==> config.mk <==
export PLATFORM = ihp-sg13g2
export DESIGN_NAME = i2s_slave
export DESIGN_NICKNAME = d
export VERILOG_FILES = /design/src/rtl/i2s_slave.sv
export SDC_FILE = /design/constraint.sdc
export NUM_CORES = 1
export LEC_CHECK = 0
export ABC_CLOCK_PERIOD_IN_PS = 1800
export BUFFER_PORTS_ARGS = -buffer_cell sg13g2_buf_2
export CAP_MARGIN = 10
export CORE_ASPECT_RATIO = 0.8
export CORE_MARGIN = 22
export CORE_UTILIZATION = 60
export DETAILED_ROUTE_END_ITERATION = 8
export GPL_ROUTABILITY_DRIVEN = 1
export PLACE_DENSITY = 0.92
export SYNTH_ARGS = -nofsm -noshare
export SYNTH_HDL_FRONTEND = slang
export SYNTH_SLANG_ARGS = --single-unit
==> constraint.sdc <==
create_clock -name CLK -period 1.8 [get_ports CLK]
set_input_delay 0.27 -clock CLK [delete_from_list [all_inputs] [get_ports CLK]]
set_output_delay 0.27 -clock CLK [all_outputs]
set_load 0.02 [all_outputs]
==> src/rtl/i2s_slave.sv <==
// Stereo I2S slave transceiver.
// The external master owns the bit clock (i2s_sclk) and word select
// (i2s_lrclk). This block oversamples both on CLK. It deserialises the ADC
// stream into OUT_L/OUT_R and serialises IN_L/IN_R onto the DAC stream.
// i2s_sampled is a one-CLK strobe at every frame start (lrclk 1->0). The
// surrounding audio datapath uses it as its sample-rate enable.
//
// Timing assumptions: sclk high and low times are each at least 3 CLK, so a
// synchronised rise and fall can never land in the same CLK cycle. lrclk and
// dout change after the sclk falling edge, so they are stable when the
// synchronised rise is seen.
//
// Bit counter: r_bcnt counts sclk rises since the last lrclk transition.
// - The rise that first sees a new lrclk level loads 0.
// - Rises 1..WIDTH carry the word MSB first (the standard one-bit I2S delay).
// - The counter saturates at 63.
module i2s_slave #(
  parameter int WIDTH = 16
) (
  input  logic             CLK,
  input  logic             RESET,
  input  logic [WIDTH-1:0] IN_L,
  input  logic [WIDTH-1:0] IN_R,
  input  logic             i2s_sclk,
  input  logic             i2s_lrclk,
  input  logic             i2s_dout,
  output logic [WIDTH-1:0] OUT_L,
  output logic [WIDTH-1:0] OUT_R,
  output logic             i2s_din,
  output logic             i2s_sampled
);

  localparam logic [5:0] BCNT_MAX  = 6'd63;
  localparam logic [5:0] BCNT_WORD = 6'(WIDTH);
  localparam logic [WIDTH-1:0] MSB_MASK = {1'b1, {(WIDTH-1){1'b0}}};

  // Synchroniser and edge-detect registers
  logic             r_sclk_s1;
  logic             r_sclk_s2;
  logic             r_sclk_d;
  logic             r_lr_s1;
  logic             r_lr_s2;
  logic             r_dout_s1;
  logic             r_dout_s2;

  // Framing state
  logic [5:0]       r_bcnt;
  logic             r_lr_prev;

  // Receive path. The shift register keeps only WIDTH-1 bits: the bit
  // sampled on the final rise is appended combinationally when the word
  // is copied to its hold register.
  logic [WIDTH-2:0] r_rx_sr;
  logic [WIDTH-1:0] r_hold_l;
  logic [WIDTH-1:0] r_hold_r;

  // Frame-rate outputs and transmit words
  logic [WIDTH-1:0] r_out_l;
  logic [WIDTH-1:0] r_out_r;
  logic [WIDTH-1:0] r_tx_l;
  logic [WIDTH-1:0] r_tx_r;
  logic             r_sampled;
  logic             r_din;

  // Combinational decode
  logic             w_rise;
  logic             w_fall;
  logic             w_lr_edge;
  logic             w_frame_start;
  logic [5:0]       w_bcnt_next;
  logic             w_rx_bit;
  logic             w_rx_last;
  logic [WIDTH-1:0] w_rx_word;
  logic [WIDTH-1:0] w_tx_word;
  logic             w_tx_bit;

  assign w_rise    = r_sclk_s2 & ~r_sclk_d;
  assign w_fall    = ~r_sclk_s2 & r_sclk_d;
  assign w_lr_edge = r_lr_s2 ^ r_lr_prev;

  // Frame start: the rise that first observes lrclk back at 0 after a right
  // channel.
  assign w_frame_start = w_rise & ~r_lr_s2 & r_lr_prev;

  // Count value that this rise will load. Receive decisions use it, so the
  // rise that samples bit k is the one that loads k.
  assign w_bcnt_next = w_lr_edge              ? 6'd0 :
                       (r_bcnt == BCNT_MAX)   ? BCNT_MAX :
                                                r_bcnt + 6'd1;

  assign w_rx_bit  = (w_bcnt_next != 6'd0) && (w_bcnt_next <= BCNT_WORD);
  assign w_rx_last = (w_bcnt_next == BCNT_WORD);
  assign w_rx_word = {r_rx_sr, r_dout_s2};

  // Transmit bit for the current count.
  // - lr_prev selects the channel being clocked out.
  // - Shifting left by bcnt moves bit WIDTH-1-bcnt into the MSB position.
  // - For bcnt >= WIDTH the shift empties the word, so a 0 is sent.
  assign w_tx_word = r_lr_prev ? r_tx_r : r_tx_l;
  assign w_tx_bit  = |((w_tx_word << r_bcnt) & MSB_MASK);

  // Two-flop synchronisers for all master-driven inputs, plus a third sclk
  // stage for edge detection
  always_ff @(posedge CLK) begin
    if (RESET) begin
      r_sclk_s1 <= 1'b0;
      r_sclk_s2 <= 1'b0;
      r_sclk_d  <= 1'b0;
      r_lr_s1   <= 1'b0;
      r_lr_s2   <= 1'b0;
      r_dout_s1 <= 1'b0;
      r_dout_s2 <= 1'b0;
    end else begin
      r_sclk_s1 <= i2s_sclk;
      r_sclk_s2 <= r_sclk_s1;
      r_sclk_d  <= r_sclk_s2;
      r_lr_s1   <= i2s_lrclk;
      r_lr_s2   <= r_lr_s1;
      r_dout_s1 <= i2s_dout;
      r_dout_s2 <= r_dout_s1;
    end
  end

  // Bit counter and previous word-select, advanced on every sclk rise
  always_ff @(posedge CLK) begin
    if (RESET) begin
      r_bcnt    <= 6'd0;
      r_lr_prev <= 1'b0;
    end else if (w_rise) begin
      r_bcnt    <= w_bcnt_next;
      r_lr_prev <= r_lr_s2;
    end
  end

  // Receive shift register; a completed word lands in its channel's hold
  // register. Short channels never reach the last bit, so hold is untouched.
  always_ff @(posedge CLK) begin
    if (RESET) begin
      r_rx_sr  <= '0;
      r_hold_l <= '0;
      r_hold_r <= '0;
    end else if (w_rise && w_rx_bit) begin
      r_rx_sr <= w_rx_word[WIDTH-2:0];
      if (w_rx_last) begin
        if (r_lr_s2) begin
          r_hold_r <= w_rx_word;
        end else begin
          r_hold_l <= w_rx_word;
        end
      end
    end
  end

  // Frame-start exchange.
  // - Publish the received pair and latch the next pair to send.
  // - Strobe the datapath for one CLK.
  // - The tx latch lands before the next fall, so the new MSB goes out first.
  always_ff @(posedge CLK) begin
    if (RESET) begin
      r_out_l   <= '0;
      r_out_r   <= '0;
      r_tx_l    <= '0;
      r_tx_r    <= '0;
      r_sampled <= 1'b0;
    end else begin
      r_sampled <= w_frame_start;
      if (w_frame_start) begin
        r_out_l <= r_hold_l;
        r_out_r <= r_hold_r;
        r_tx_l  <= IN_L;
        r_tx_r  <= IN_R;
      end
    end
  end

  // DAC serial output, updated on sclk falls and held between them
  always_ff @(posedge CLK) begin
    if (RESET) begin
      r_din <= 1'b0;
    end else if (w_fall) begin
      r_din <= w_tx_bit;
    end
  end

  assign OUT_L       = r_out_l;
  assign OUT_R       = r_out_r;
  assign i2s_din     = r_din;
  assign i2s_sampled = r_sampled;

endmodule

==> results of run 1 <==
## power breakdown
part	internal [mW]	switching, mW
Sequential	3.84	0.00526
Clock	2.63	1.05
Combinational	0.0401	0.0917
Total	6.50	1.14
## stage by stage
stage	std cells	utilization [%]	worst slack, ns
floorplan	719	-	0.587
global placement	798	68.9	0.485
detailed placement	798	68.9	0.328
CTS	848	77.6	0.298
global route	848	77.6	0.156
finish	848	77.6	0.252
## cell type report
cell class	count	area (µm²)	area share, %
clock buffers	49	1500	11.2
clock inverters	1	5.44	0.0405
inverters	5	27.2	0.202
multi-input cells	410	3700	27.5
flip-flops and latches	127	6220	46.3
tie cells	127	922	6.85
repair buffers	129	1070	7.95
## per-layer routing
metal	routed length, µm	track usage, %	up-vias
Metal1	-	-	2444
Metal2	12300	27.1	2346
Metal3	9110	14.5	261
Metal4	1480	0.784	13
Metal5	88	0	-
## state kept, by name, summed over array words and instances (netlist names), 6 cells and up
register,count
OUT_L,16
OUT_R,16
r_hold_l,16
r_hold_r,16
r_tx_l,16
r_tx_r,16
r_rx_sr,15
r_bcnt,6
## how the worst min path moves through the flow
stage | start | to | slack (ns) | cells past startpoint
floorplan | r_dout_s1 | r_dout_s2 | 0.25 | 1
global placement | r_sclk_s1 | r_sclk_s2 | 0.25 | 1
detailed placement | r_dout_s1 | r_dout_s2 | 0.25 | 1
CTS | i2s_sclk | r_sclk_s1 | 0.05 | 2
global route | i2s_sclk | r_sclk_s1 | 0.03 | 2
finish | i2s_sclk | r_sclk_s1 | 0.06 | 2
## placed cells by master, fill, tap and decap left out
master and n:
buf_2 73, nand2_2 10, nand2b_1 3, nand2_1 222, or3_1 1, inv_1 6, buf_1 56, a21oi_2 10
xnor2_1 1, mux2_1 9, nor4_1 1, nor3_1 3, nor2_2 1, buf_16 16, nor2_1 4, nand3_1 4
nand4_1 5, o21ai_1 7, a21oi_1 105, tiehi 127, mux4_1 6, and2_1 1, nand3b_1 3, a221oi_1 3
and4_1 1, nor2b_1 8, and3_1 2, buf_8 33, dfrbpq_1 127
## critical path, stage by stage, from the launching register on
cell      delay [ns]
dfrbpq_1        0.25
xnor2_1         0.34
nand3_1         0.42
buf_1           0.23
nand2_1         0.08
a21oi_1         0.09
## cell families after synthesis
family	share of synthesized area (%)
AOI/OAI and AO/OA	11.5
xor gates and xnor gates	0.138
buffers and inverters	5.57
DFF	59.2
muxes	3.73
other	0.0690
and+or+nand+nor	19.9
==> reports/results.txt, run 1 <==
Status - complete, but fails checks
Violated checks - max-fanout violations
FF-to-FF path depth - 5
Worst R2R End - r_rx_sr[11]
WP data arrival - 1.78 ns
Dpl cell area - 11900 µm²
Worst-Margin Slew - 0.380 ns
DRT iter0 DRCs - 394
Pins over their fanout limit - 1
Hold Crit Class - primary input to flip-flop
R2r setup slk - 0.25 ns
First-pass GRT wire length - 36200 µm
Top cell type's share of synthesized area - 59.2%
CTS sink count - 127
Mapped cell area - 10500 µm²
Fin. max-slew vios - 0
Final HPWL from detailed placement - 14800 µm
Cell taking the most area after synthesis - dfrbpq_1
Vias - 5064
Detailed Routing Iterations Pass 1 - 5
CTS root buffer - buf_8
Seq/Total Area, Yosys - 59.2%
P&R area growth vs syn - 27.9%
RSZ-0062 raised after global routing - no
Antenna Nets Post-Route - 0
Most common cell in the netlist - nand2_1
Ys Warns - 1
Worst Path Max Fanout - 8
Number of fill cells - 621
Residual DRC - 0
Worst r2r src - r_lr_s2
Top_reg_cell synth - dfrbpq_1
Clock tree buffer depth - 3
Avg Cell Area, Syn - 17.7 µm²
Fmax achieved - 646 MHz
Leak pwr - 349 nW
Post-CTS Setup Bufs - 0
Post-Synthesis Cells - 593
Tot Pwr - 7.65 mW
Tot GR Track Use - 10.2%
Die Y - 162 µm
Pin count of the biggest net entering global routing - 17
Initial antenna violation count - 0
Tap Cells - 0
Synth Register Bits - 127
Grt ovf - 0
Post-cts sizing count - 0
Setup crit end - r_rx_sr[11]
Starting Density - 60.7%
Worst EP required - 2.03 ns
Clk slew on worst S/H paths - 0.02 ns
Max-slew headroom - 84.8%
Hold Slack - 0.0625 ns
CP startpoint kind - flip-flop
CORE AREA - 17300 µm²
Die area - 31200 µm²
Top post-synthesis cells by area - dfrbpq_1 59%, nand2_1 15%, a21oi_1 9.1%
H-tree depth - 5
Final period util - 86.0%
FP Rows - 31
Tmin final - 1.55 ns
Unique masters post-synth - 30
Pwr/cell area - 569 nW/µm²
Ant diodes - 0
CTS tree - built
Vias in the first global route - 5176
Final hold violations - 0
Final setup viols - 0
Max VDD drop - 15.1 mV
Worst Skew - 0.00654 ns
Final WL - 23000 µm
Top Ports - 71
Maxcap violations - 0
NumNets Final - 886
TritonCTS buffer count - 49
Setup TNS - 0 ns
Final Wtd Congestion - 0.491
Top cells by count, synth - 222 x nand2_1, 127 x dfrbpq_1, 105 x a21oi_1, 34 x buf_1
Hold-fix buffers, CTS - 0
Vias per cell - 5.97
Port Buffers - 70
Worst skew pair latency - 0.36 ns
Critical path type - flip-flop to flip-flop
Routed len/inst - 27.1 µm
Share of layout cells above drive strength 1 - 16.9%
Die Width - 192 µm
Origin of the worst setup path - r_lr_s2
Design area - 13400 µm²
Worst Setup End Kind - flip-flop
Note: power is estimated with default switching activity, not from simulation.
==> inputs of run 2 (changes only) <==
--- a/config.mk
+++ b/config.mk
@@ -13,6 +13,7 @@
 export CORE_UTILIZATION = 60
 export DETAILED_ROUTE_END_ITERATION = 8
 export GPL_ROUTABILITY_DRIVEN = 1
+export MAX_ROUTING_LAYER = Metal4
 export PLACE_DENSITY = 0.92
 export SYNTH_ARGS = -nofsm -noshare
 export SYNTH_HDL_FRONTEND = slang
==> constraint.sdc (replaced) <==
create_clock -name CLK -period 1.8 [get_ports CLK]
set_input_delay 0.27 -clock CLK [delete_from_list [all_inputs] [get_ports CLK]]
set_output_delay 0.27 -clock CLK [all_outputs]
set_load 0.005 [all_outputs]
==> run 2 against run 1 <==
Final cell count stayed put. Combinational power hardly changed. Cell area stayed put. First-iteration DRC count is 20% higher. The run still ends with max-fanout violations unresolved. Non-clock buffer count stayed put. Critical path depth stayed put.
==> reports/results.txt, run 2 (synthesized netlist as in run 1, its figures left out) <==
Pin count of the biggest net entering global routing - 17 (unchanged)
Worst Setup End Kind - flip-flop (unchanged)
Slowest-stage cell, CP - nand3_1 (unchanged)
Tot GR Track Use - 14.2% (was 10.2%)
Tap Cells - 0 (unchanged)
Metal2 usage - 27.4% (was 27.1%)
Hold Crit Class - primary input to flip-flop (unchanged)
CTS sink count - 127 (unchanged)
Worst hold start - i2s_sclk (unchanged)
CP startpoint kind - flip-flop (unchanged)
Gr busiest metal - Metal2 (unchanged)
WP data arrival - 1.78 ns (about the same)
Wire length on Metal3 - 9130 µm (was 9110 µm)
Crit-path leading delay family - simple AND/OR/NAND/NOR gates (unchanged)
Hold Path Cell Cnt - 2 (unchanged)
Worst Path Max Fanout - 8 (unchanged)
Port Buffers - 70 (unchanged)
Slowest stage delay, CP - 0.43 ns (was 0.42 ns)
Worst skew pair latency - 0.37 ns (was 0.36 ns)
Grt ovf - 0 (unchanged)
FP Rows - 31 (unchanged)
Initial antenna violation count - 0 (unchanged)
Share of layout cells above drive strength 1 - 16.9% (unchanged)
Die area - 31200 µm² (unchanged)
TritonCTS buffer count - 49 (unchanged)
CTS root buffer - buf_8 (unchanged)
WL Metal2 - 12400 µm (was 12300 µm)
Design area - 13400 µm² (unchanged)
Max-slew headroom - 84.7% (was 84.8%)
Die Width - 192 µm (unchanged)
Worst-Margin Slew - 0.383 ns (was 0.380 ns)
DRT iter0 DRCs - 473 (was 394)
R2r setup slk - 0.25 ns (about the same)
Vias - 5043 (was 5064)
Pwr/cell area - 569 nW/µm² (about the same)
CTS tree - built (unchanged)
Clock tree buffer depth - 3 (unchanged)
Clk slew on worst S/H paths - 0.02 ns (about the same)
Worst r2r src - r_lr_s2 (unchanged)
Worst EP required - 2.03 ns (about the same)
NumNets Final - 886 (unchanged)
Final setup viols - 0 (unchanged)
Final WL - 23000 µm (about the same)
H-tree depth - 5 (unchanged)
Hold endpoint - r_sclk_s1 (unchanged)
Max VDD drop - 15.2 mV (was 15.1 mV)
Top Ports - 71 (unchanged)
Ant diodes - 0 (unchanged)
Setup TNS - 0 ns (unchanged)
Number of fill cells - 621 (unchanged)
Worst Path Buf+Inv - 1 (unchanged)
CORE AREA - 17300 µm² (unchanged)
Die Y - 162 µm (unchanged)
Fmax achieved - 647 MHz (was 646 MHz)
Worst R2R End - r_rx_sr[11] (unchanged)
Dpl cell area - 11900 µm² (unchanged)
Maxcap violations - 0 (unchanged)
FF-to-FF path depth - 5 (unchanged)
Pins over their fanout limit - 1 (unchanged)
Post-CTS Setup Bufs - 0 (unchanged)
GR Util Metal3 - 14.4% (was 14.5%)
Worst Skew - 0.00719 ns (was 0.00654 ns)
Residual DRC - 0 (unchanged)
P&R area growth vs syn - 27.9% (unchanged)
Hold-fix buffers, CTS - 0 (unchanged)
Vias per cell - 5.95 (was 5.97)
Leak pwr - 349 nW (unchanged)
Post-cts sizing count - 0 (unchanged)
Commonest non-fill, non-tap cell in the layout - nand2_1 (unchanged)
Final period util - 85.9% (was 86.0%)
DR WL Metal4 - 1520 µm (was 1480 µm)
Fin. max-slew vios - 0 (unchanged)
Final HPWL from detailed placement - 14800 µm (unchanged)
Violated checks - max-fanout violations (unchanged)
First-pass GRT wire length - 36400 µm (was 36200 µm)
Antenna Nets Post-Route - 0 (unchanged)
CP Cell Sequence - xnor2_1 -> nand3_1 -> buf_1 -> nand2_1 -> a21oi_1 (unchanged)
Grt Metal4 use - 0.712% (was 0.784%)
Final Wtd Congestion - 0.606 (was 0.491)
Routed len/inst - 27.1 µm (about the same)
Status - complete, but fails checks (unchanged)
RSZ-0062 raised after global routing - no (unchanged)
Tmin final - 1.55 ns (about the same)
Vias in the first global route - 5201 (was 5176)
Final hold violations - 0 (unchanged)
Starting Density - 60.7% (unchanged)
Detailed Routing Iterations Pass 1 - 4 (was 5)
Most frequent cells in the layout - 222 x nand2_1, 127 x dfrbpq_1, 127 x tiehi, 105 x a21oi_1, 73 x buf_2 (unchanged)
Critical path type - flip-flop to flip-flop (unchanged)
[run 2: cell counts in the layout (fill, tap and decap cells not counted)]
Identical to the previous run, type by type.
[run 2: worst max-delay path by stage]
| stage | from | end | slack (ns) | depth (start not counted) |
|---|---|---|---|---|
| floorplan | r_bcnt[1] | r_hold_r[10] | 0.59 | 8 |
| global placement | r_sclk_d | r_tx_l[2] | 0.48 | 6 |
| detailed placement | r_sclk_s2 | r_tx_l[0] | 0.33 | 6 |
| CTS | r_sclk_s2 | r_tx_l[0] | 0.30 | 6 |
| global route | r_lr_s2 | r_rx_sr[12] | 0.18 | 5 |
| finish | r_lr_s2 | r_rx_sr[11] | 0.25 | 5 |
[run 2: routing by layer]
layer / vias up / part of all wire (%)
Metal1: 2447 / -
Metal4: 0 / 6.6
Metal2: 2348 / 54
Metal3: 248 / 40
Metal5: - / 0
[run 2: cell type report]
cell class                 instances  area, µm²  area share, %
multi-input combinational        410       3700           27.5
tie                              127        922           6.85
inverter                           5       27.2          0.202
sequential                       127       6220           46.3
clock inverter                     1       5.44         0.0405
clock buffer                      49       1500           11.2
timing repair buffer             129       1070           7.95
[run 2: metrics by stage]
step | hold WS (ns) | power (mW) | setup WS [ns] | util [%] | cells
4_1_cts | 0.0458 | 7.65 | 0.298 | 77.6 | 848
2_1_floorplan | 0.246 | 3.94 | 0.587 | - | 719
3_5_place_dp | 0.251 | 3.98 | 0.328 | 68.9 | 798
3_3_place_gp | 0.249 | 3.98 | 0.485 | 68.9 | 798
6_report | 0.0599 | 7.66 | 0.254 | 77.6 | 848
5_1_grt | 0.0369 | 7.82 | 0.179 | 77.6 | 848
[run 2: worst reg2reg max path: cells and delay by family, from the launching register on]
| family | cells | stage delay [ns] |
|---|---|---|
| and+or+nand+nor | 2 | 0.51 |
| xor gates and xnor gates | 1 | 0.34 |
| DFF | 1 | 0.25 |
| buffers and inverters | 1 | 0.23 |
| AOI/OAI and AO/OA | 1 | 0.09 |
[run 2: power breakdown]
part           switching [mW]  internal [mW]
clock                    1.05           2.63
combinational          0.0915         0.0401
sequential            0.00519           3.84
total                    1.15           6.51
==> inputs of run 3 (changes only) <==
--- a/config.mk
+++ b/config.mk
@@ -5,7 +5,6 @@
 export SDC_FILE = /design/constraint.sdc
 export NUM_CORES = 1
 export LEC_CHECK = 0
-export ABC_CLOCK_PERIOD_IN_PS = 1800
 export BUFFER_PORTS_ARGS = -buffer_cell sg13g2_buf_2
 export CAP_MARGIN = 10
 export CORE_ASPECT_RATIO = 0.8
@@ -14,7 +13,8 @@
 export DETAILED_ROUTE_END_ITERATION = 8
 export GPL_ROUTABILITY_DRIVEN = 1
 export MAX_ROUTING_LAYER = Metal4
-export PLACE_DENSITY = 0.92
+export PLACE_DENSITY = 0.86
+export SKIP_CTS_REPAIR_TIMING = 1
 export SYNTH_ARGS = -nofsm -noshare
 export SYNTH_HDL_FRONTEND = slang
 export SYNTH_SLANG_ARGS = --single-unit
==> run 3 against run 2 <==
The flow still finishes with violations (max-fanout violations). Cell area rose by 0.16%. Setup slack got worse by 0.0092 ns. Via count is 7.0% lower. Non-clock buffer count grew 3. Register-to-register slack about the same. Clock power hardly changed. First-iteration DRC count is 46% lower. Clock skew is 0.011 ns higher. Largest cell class unchanged.
==> reports/results.txt, run 3 (synthesized netlist as in run 1, its figures left out) <==
FP Rows - 31 (unchanged)
Final period util - 86.4% (was 85.9%)
DRT iter0 DRCs - 254 (was 473)
Setup crit end - r_hold_r[12] (was r_rx_sr[11])
Worst r2r src - r_bcnt[2] (was r_lr_s2)
Fin. max-slew vios - 0 (unchanged)
Clock tree buffer depth - 3 (unchanged)
P&R area growth vs syn - 28.1% (was 27.9%)
Tot GR Track Use - 12.5% (was 14.2%)
WP data arrival - 1.78 ns (about the same)
Worst EP required - 2.03 ns (about the same)
Hold Slack - 0.0557 ns (was 0.0599 ns)
TritonCTS buffer count - 49 (unchanged)
Grt ovf - 0 (unchanged)
CTS root buffer - buf_8 (unchanged)
Placed Cells - 801 (was 798)
Vias in the first global route - 4916 (was 5201)
Maxcap violations - 0 (unchanged)
Initial antenna violation count - 0 (unchanged)
Setup TNS - 0 ns (unchanged)
Violated checks - max-fanout violations (unchanged)
Ant diodes - 0 (unchanged)
Post-layout util - 77.8% (was 77.6%)
Port Buffers - 70 (unchanged)
Clk slew on worst S/H paths - 0.02 ns (about the same)
Vias per cell - 5.51 (was 5.95)
R2r setup slk - 0.24 ns (was 0.25 ns)
Max VDD drop - 13.1 mV (was 15.2 mV)
Pins over their fanout limit - 1 (unchanged)
Worst-Margin Slew - 0.320 ns (was 0.383 ns)
Routed len/inst - 23.7 µm (was 27.1 µm)
CORE AREA - 17300 µm² (unchanged)
Vias - 4689 (was 5043)
Worst Path Max Fanout - 8 (unchanged)
Detailed Routing Iterations Pass 1 - 4 (unchanged)
Starting Density - 60.7% (unchanged)
Worst Setup End Kind - flip-flop (unchanged)
Die Width - 192 µm (unchanged)
Leak pwr - 340 nW (was 349 nW)
Hold Crit Class - primary input to flip-flop (unchanged)
Max-slew headroom - 87.2% (was 84.7%)
Final hold violations - 0 (unchanged)
Final setup viols - 0 (unchanged)
Origin of the worst setup path - r_bcnt[2] (was r_lr_s2)
RSZ-0062 raised after global routing - no (unchanged)
Top Ports - 71 (unchanged)
Most frequent cells in the layout - 222 x nand2_1, 127 x dfrbpq_1, 127 x tiehi, 105 x a21oi_1, 73 x buf_2 (unchanged)
Final HPWL from detailed placement - 14500 µm (was 14800 µm)
Tap Cells - 0 (unchanged)
Pwr/cell area - 566 nW/µm² (was 569 nW/µm²)
Final Wtd Congestion - 0.605 (was 0.606)
Die area - 31200 µm² (unchanged)
Worst skew pair latency - 0.36 ns (was 0.37 ns)
CP startpoint kind - flip-flop (unchanged)
Pin count of the biggest net entering global routing - 17 (unchanged)
Critical path type - flip-flop to flip-flop (unchanged)
FF-to-FF path depth - 6 (was 5)
CTS sink count - 127 (unchanged)
CTS tree - built (unchanged)
Fmax achieved - 643 MHz (was 647 MHz)
Die Y - 162 µm (unchanged)
Share of layout cells above drive strength 1 - 16.8% (was 16.9%)
Finished Layout Cells - 851 (was 848)
Commonest non-fill, non-tap cell in the layout - nand2_1 (unchanged)
Antenna Nets Post-Route - 0 (unchanged)
Tmin final - 1.56 ns (was 1.55 ns)
Worst R2R End - r_hold_r[12] (was r_rx_sr[11])
Status - complete, but fails checks (unchanged)
First-pass GRT wire length - 32600 µm (was 36400 µm)
Residual DRC - 0 (unchanged)
NumNets Final - 889 (was 886)
H-tree depth - 5 (unchanged)
Final WL - 20200 µm (was 23000 µm)
Worst Skew - 0.0180 ns (was 0.00719 ns)
[run 3: worst max-delay path: stages (launching register included)]
cell      delay, ns
dfrbpq_1       0.24
nand4_1        0.27
nor2_2         0.21
and4_1         0.29
buf_1          0.25
nand2_2        0.10
a21oi_2        0.07
[run 3: worst min-delay path by stage]
| stage | start | endpoint | slack (ns) | depth (start not counted) |
|---|---|---|---|---|
| floorplan | r_dout_s1 | r_dout_s2 | 0.25 | 1 |
| global route | i2s_dout | r_dout_s1 | 0.009 | 2 |
| detailed placement | r_dout_s1 | r_dout_s2 | 0.25 | 1 |
| CTS | i2s_dout | r_dout_s1 | 0.05 | 2 |
| global placement | r_sclk_s1 | r_sclk_s2 | 0.25 | 1 |
| finish | i2s_dout | r_dout_s1 | 0.06 | 2 |
[run 3: routing by layer]
metal	up-vias	share of wire, %	track usage, %	wire length (µm)
Metal4	0	4.3	0.334	869
Metal2	2098	55	23.8	11100
Metal1	2451	-	-	-
Metal5	-	0	-	0
Metal3	140	41	13.1	8220
[run 3: per-stage QoR]
| step | cell area, µm² | power, mW | setup slack [ns] |
|---|---|---|---|
| detailed placement | 12000 | 3.98 | 0.303 |
| global placement | 12000 | 3.98 | 0.353 |
| global route | 13500 | 7.80 | 0.158 |
| finish | 13500 | 7.63 | 0.245 |
| floorplan | 11400 | 3.94 | 0.587 |
| CTS | 13500 | 7.64 | 0.267 |
[run 3: power by group]
group / total [mW] / switching (mW) / internal [mW]
Sequential: 3.84 / 0.00434 / 3.84
Clock: 3.66 / 1.03 / 2.63
Combinational: 0.125 / 0.0850 / 0.0403
[run 3: final cells by class]
cell class,instances,area (µm²)
sequential,127,6220
inverter,5,27.2
clock buffer,49,1500
clock inverter,1,5.44
timing repair buffer,132,1090
fill,662,3850
multi-input combinational,410,3700
tie,127,922
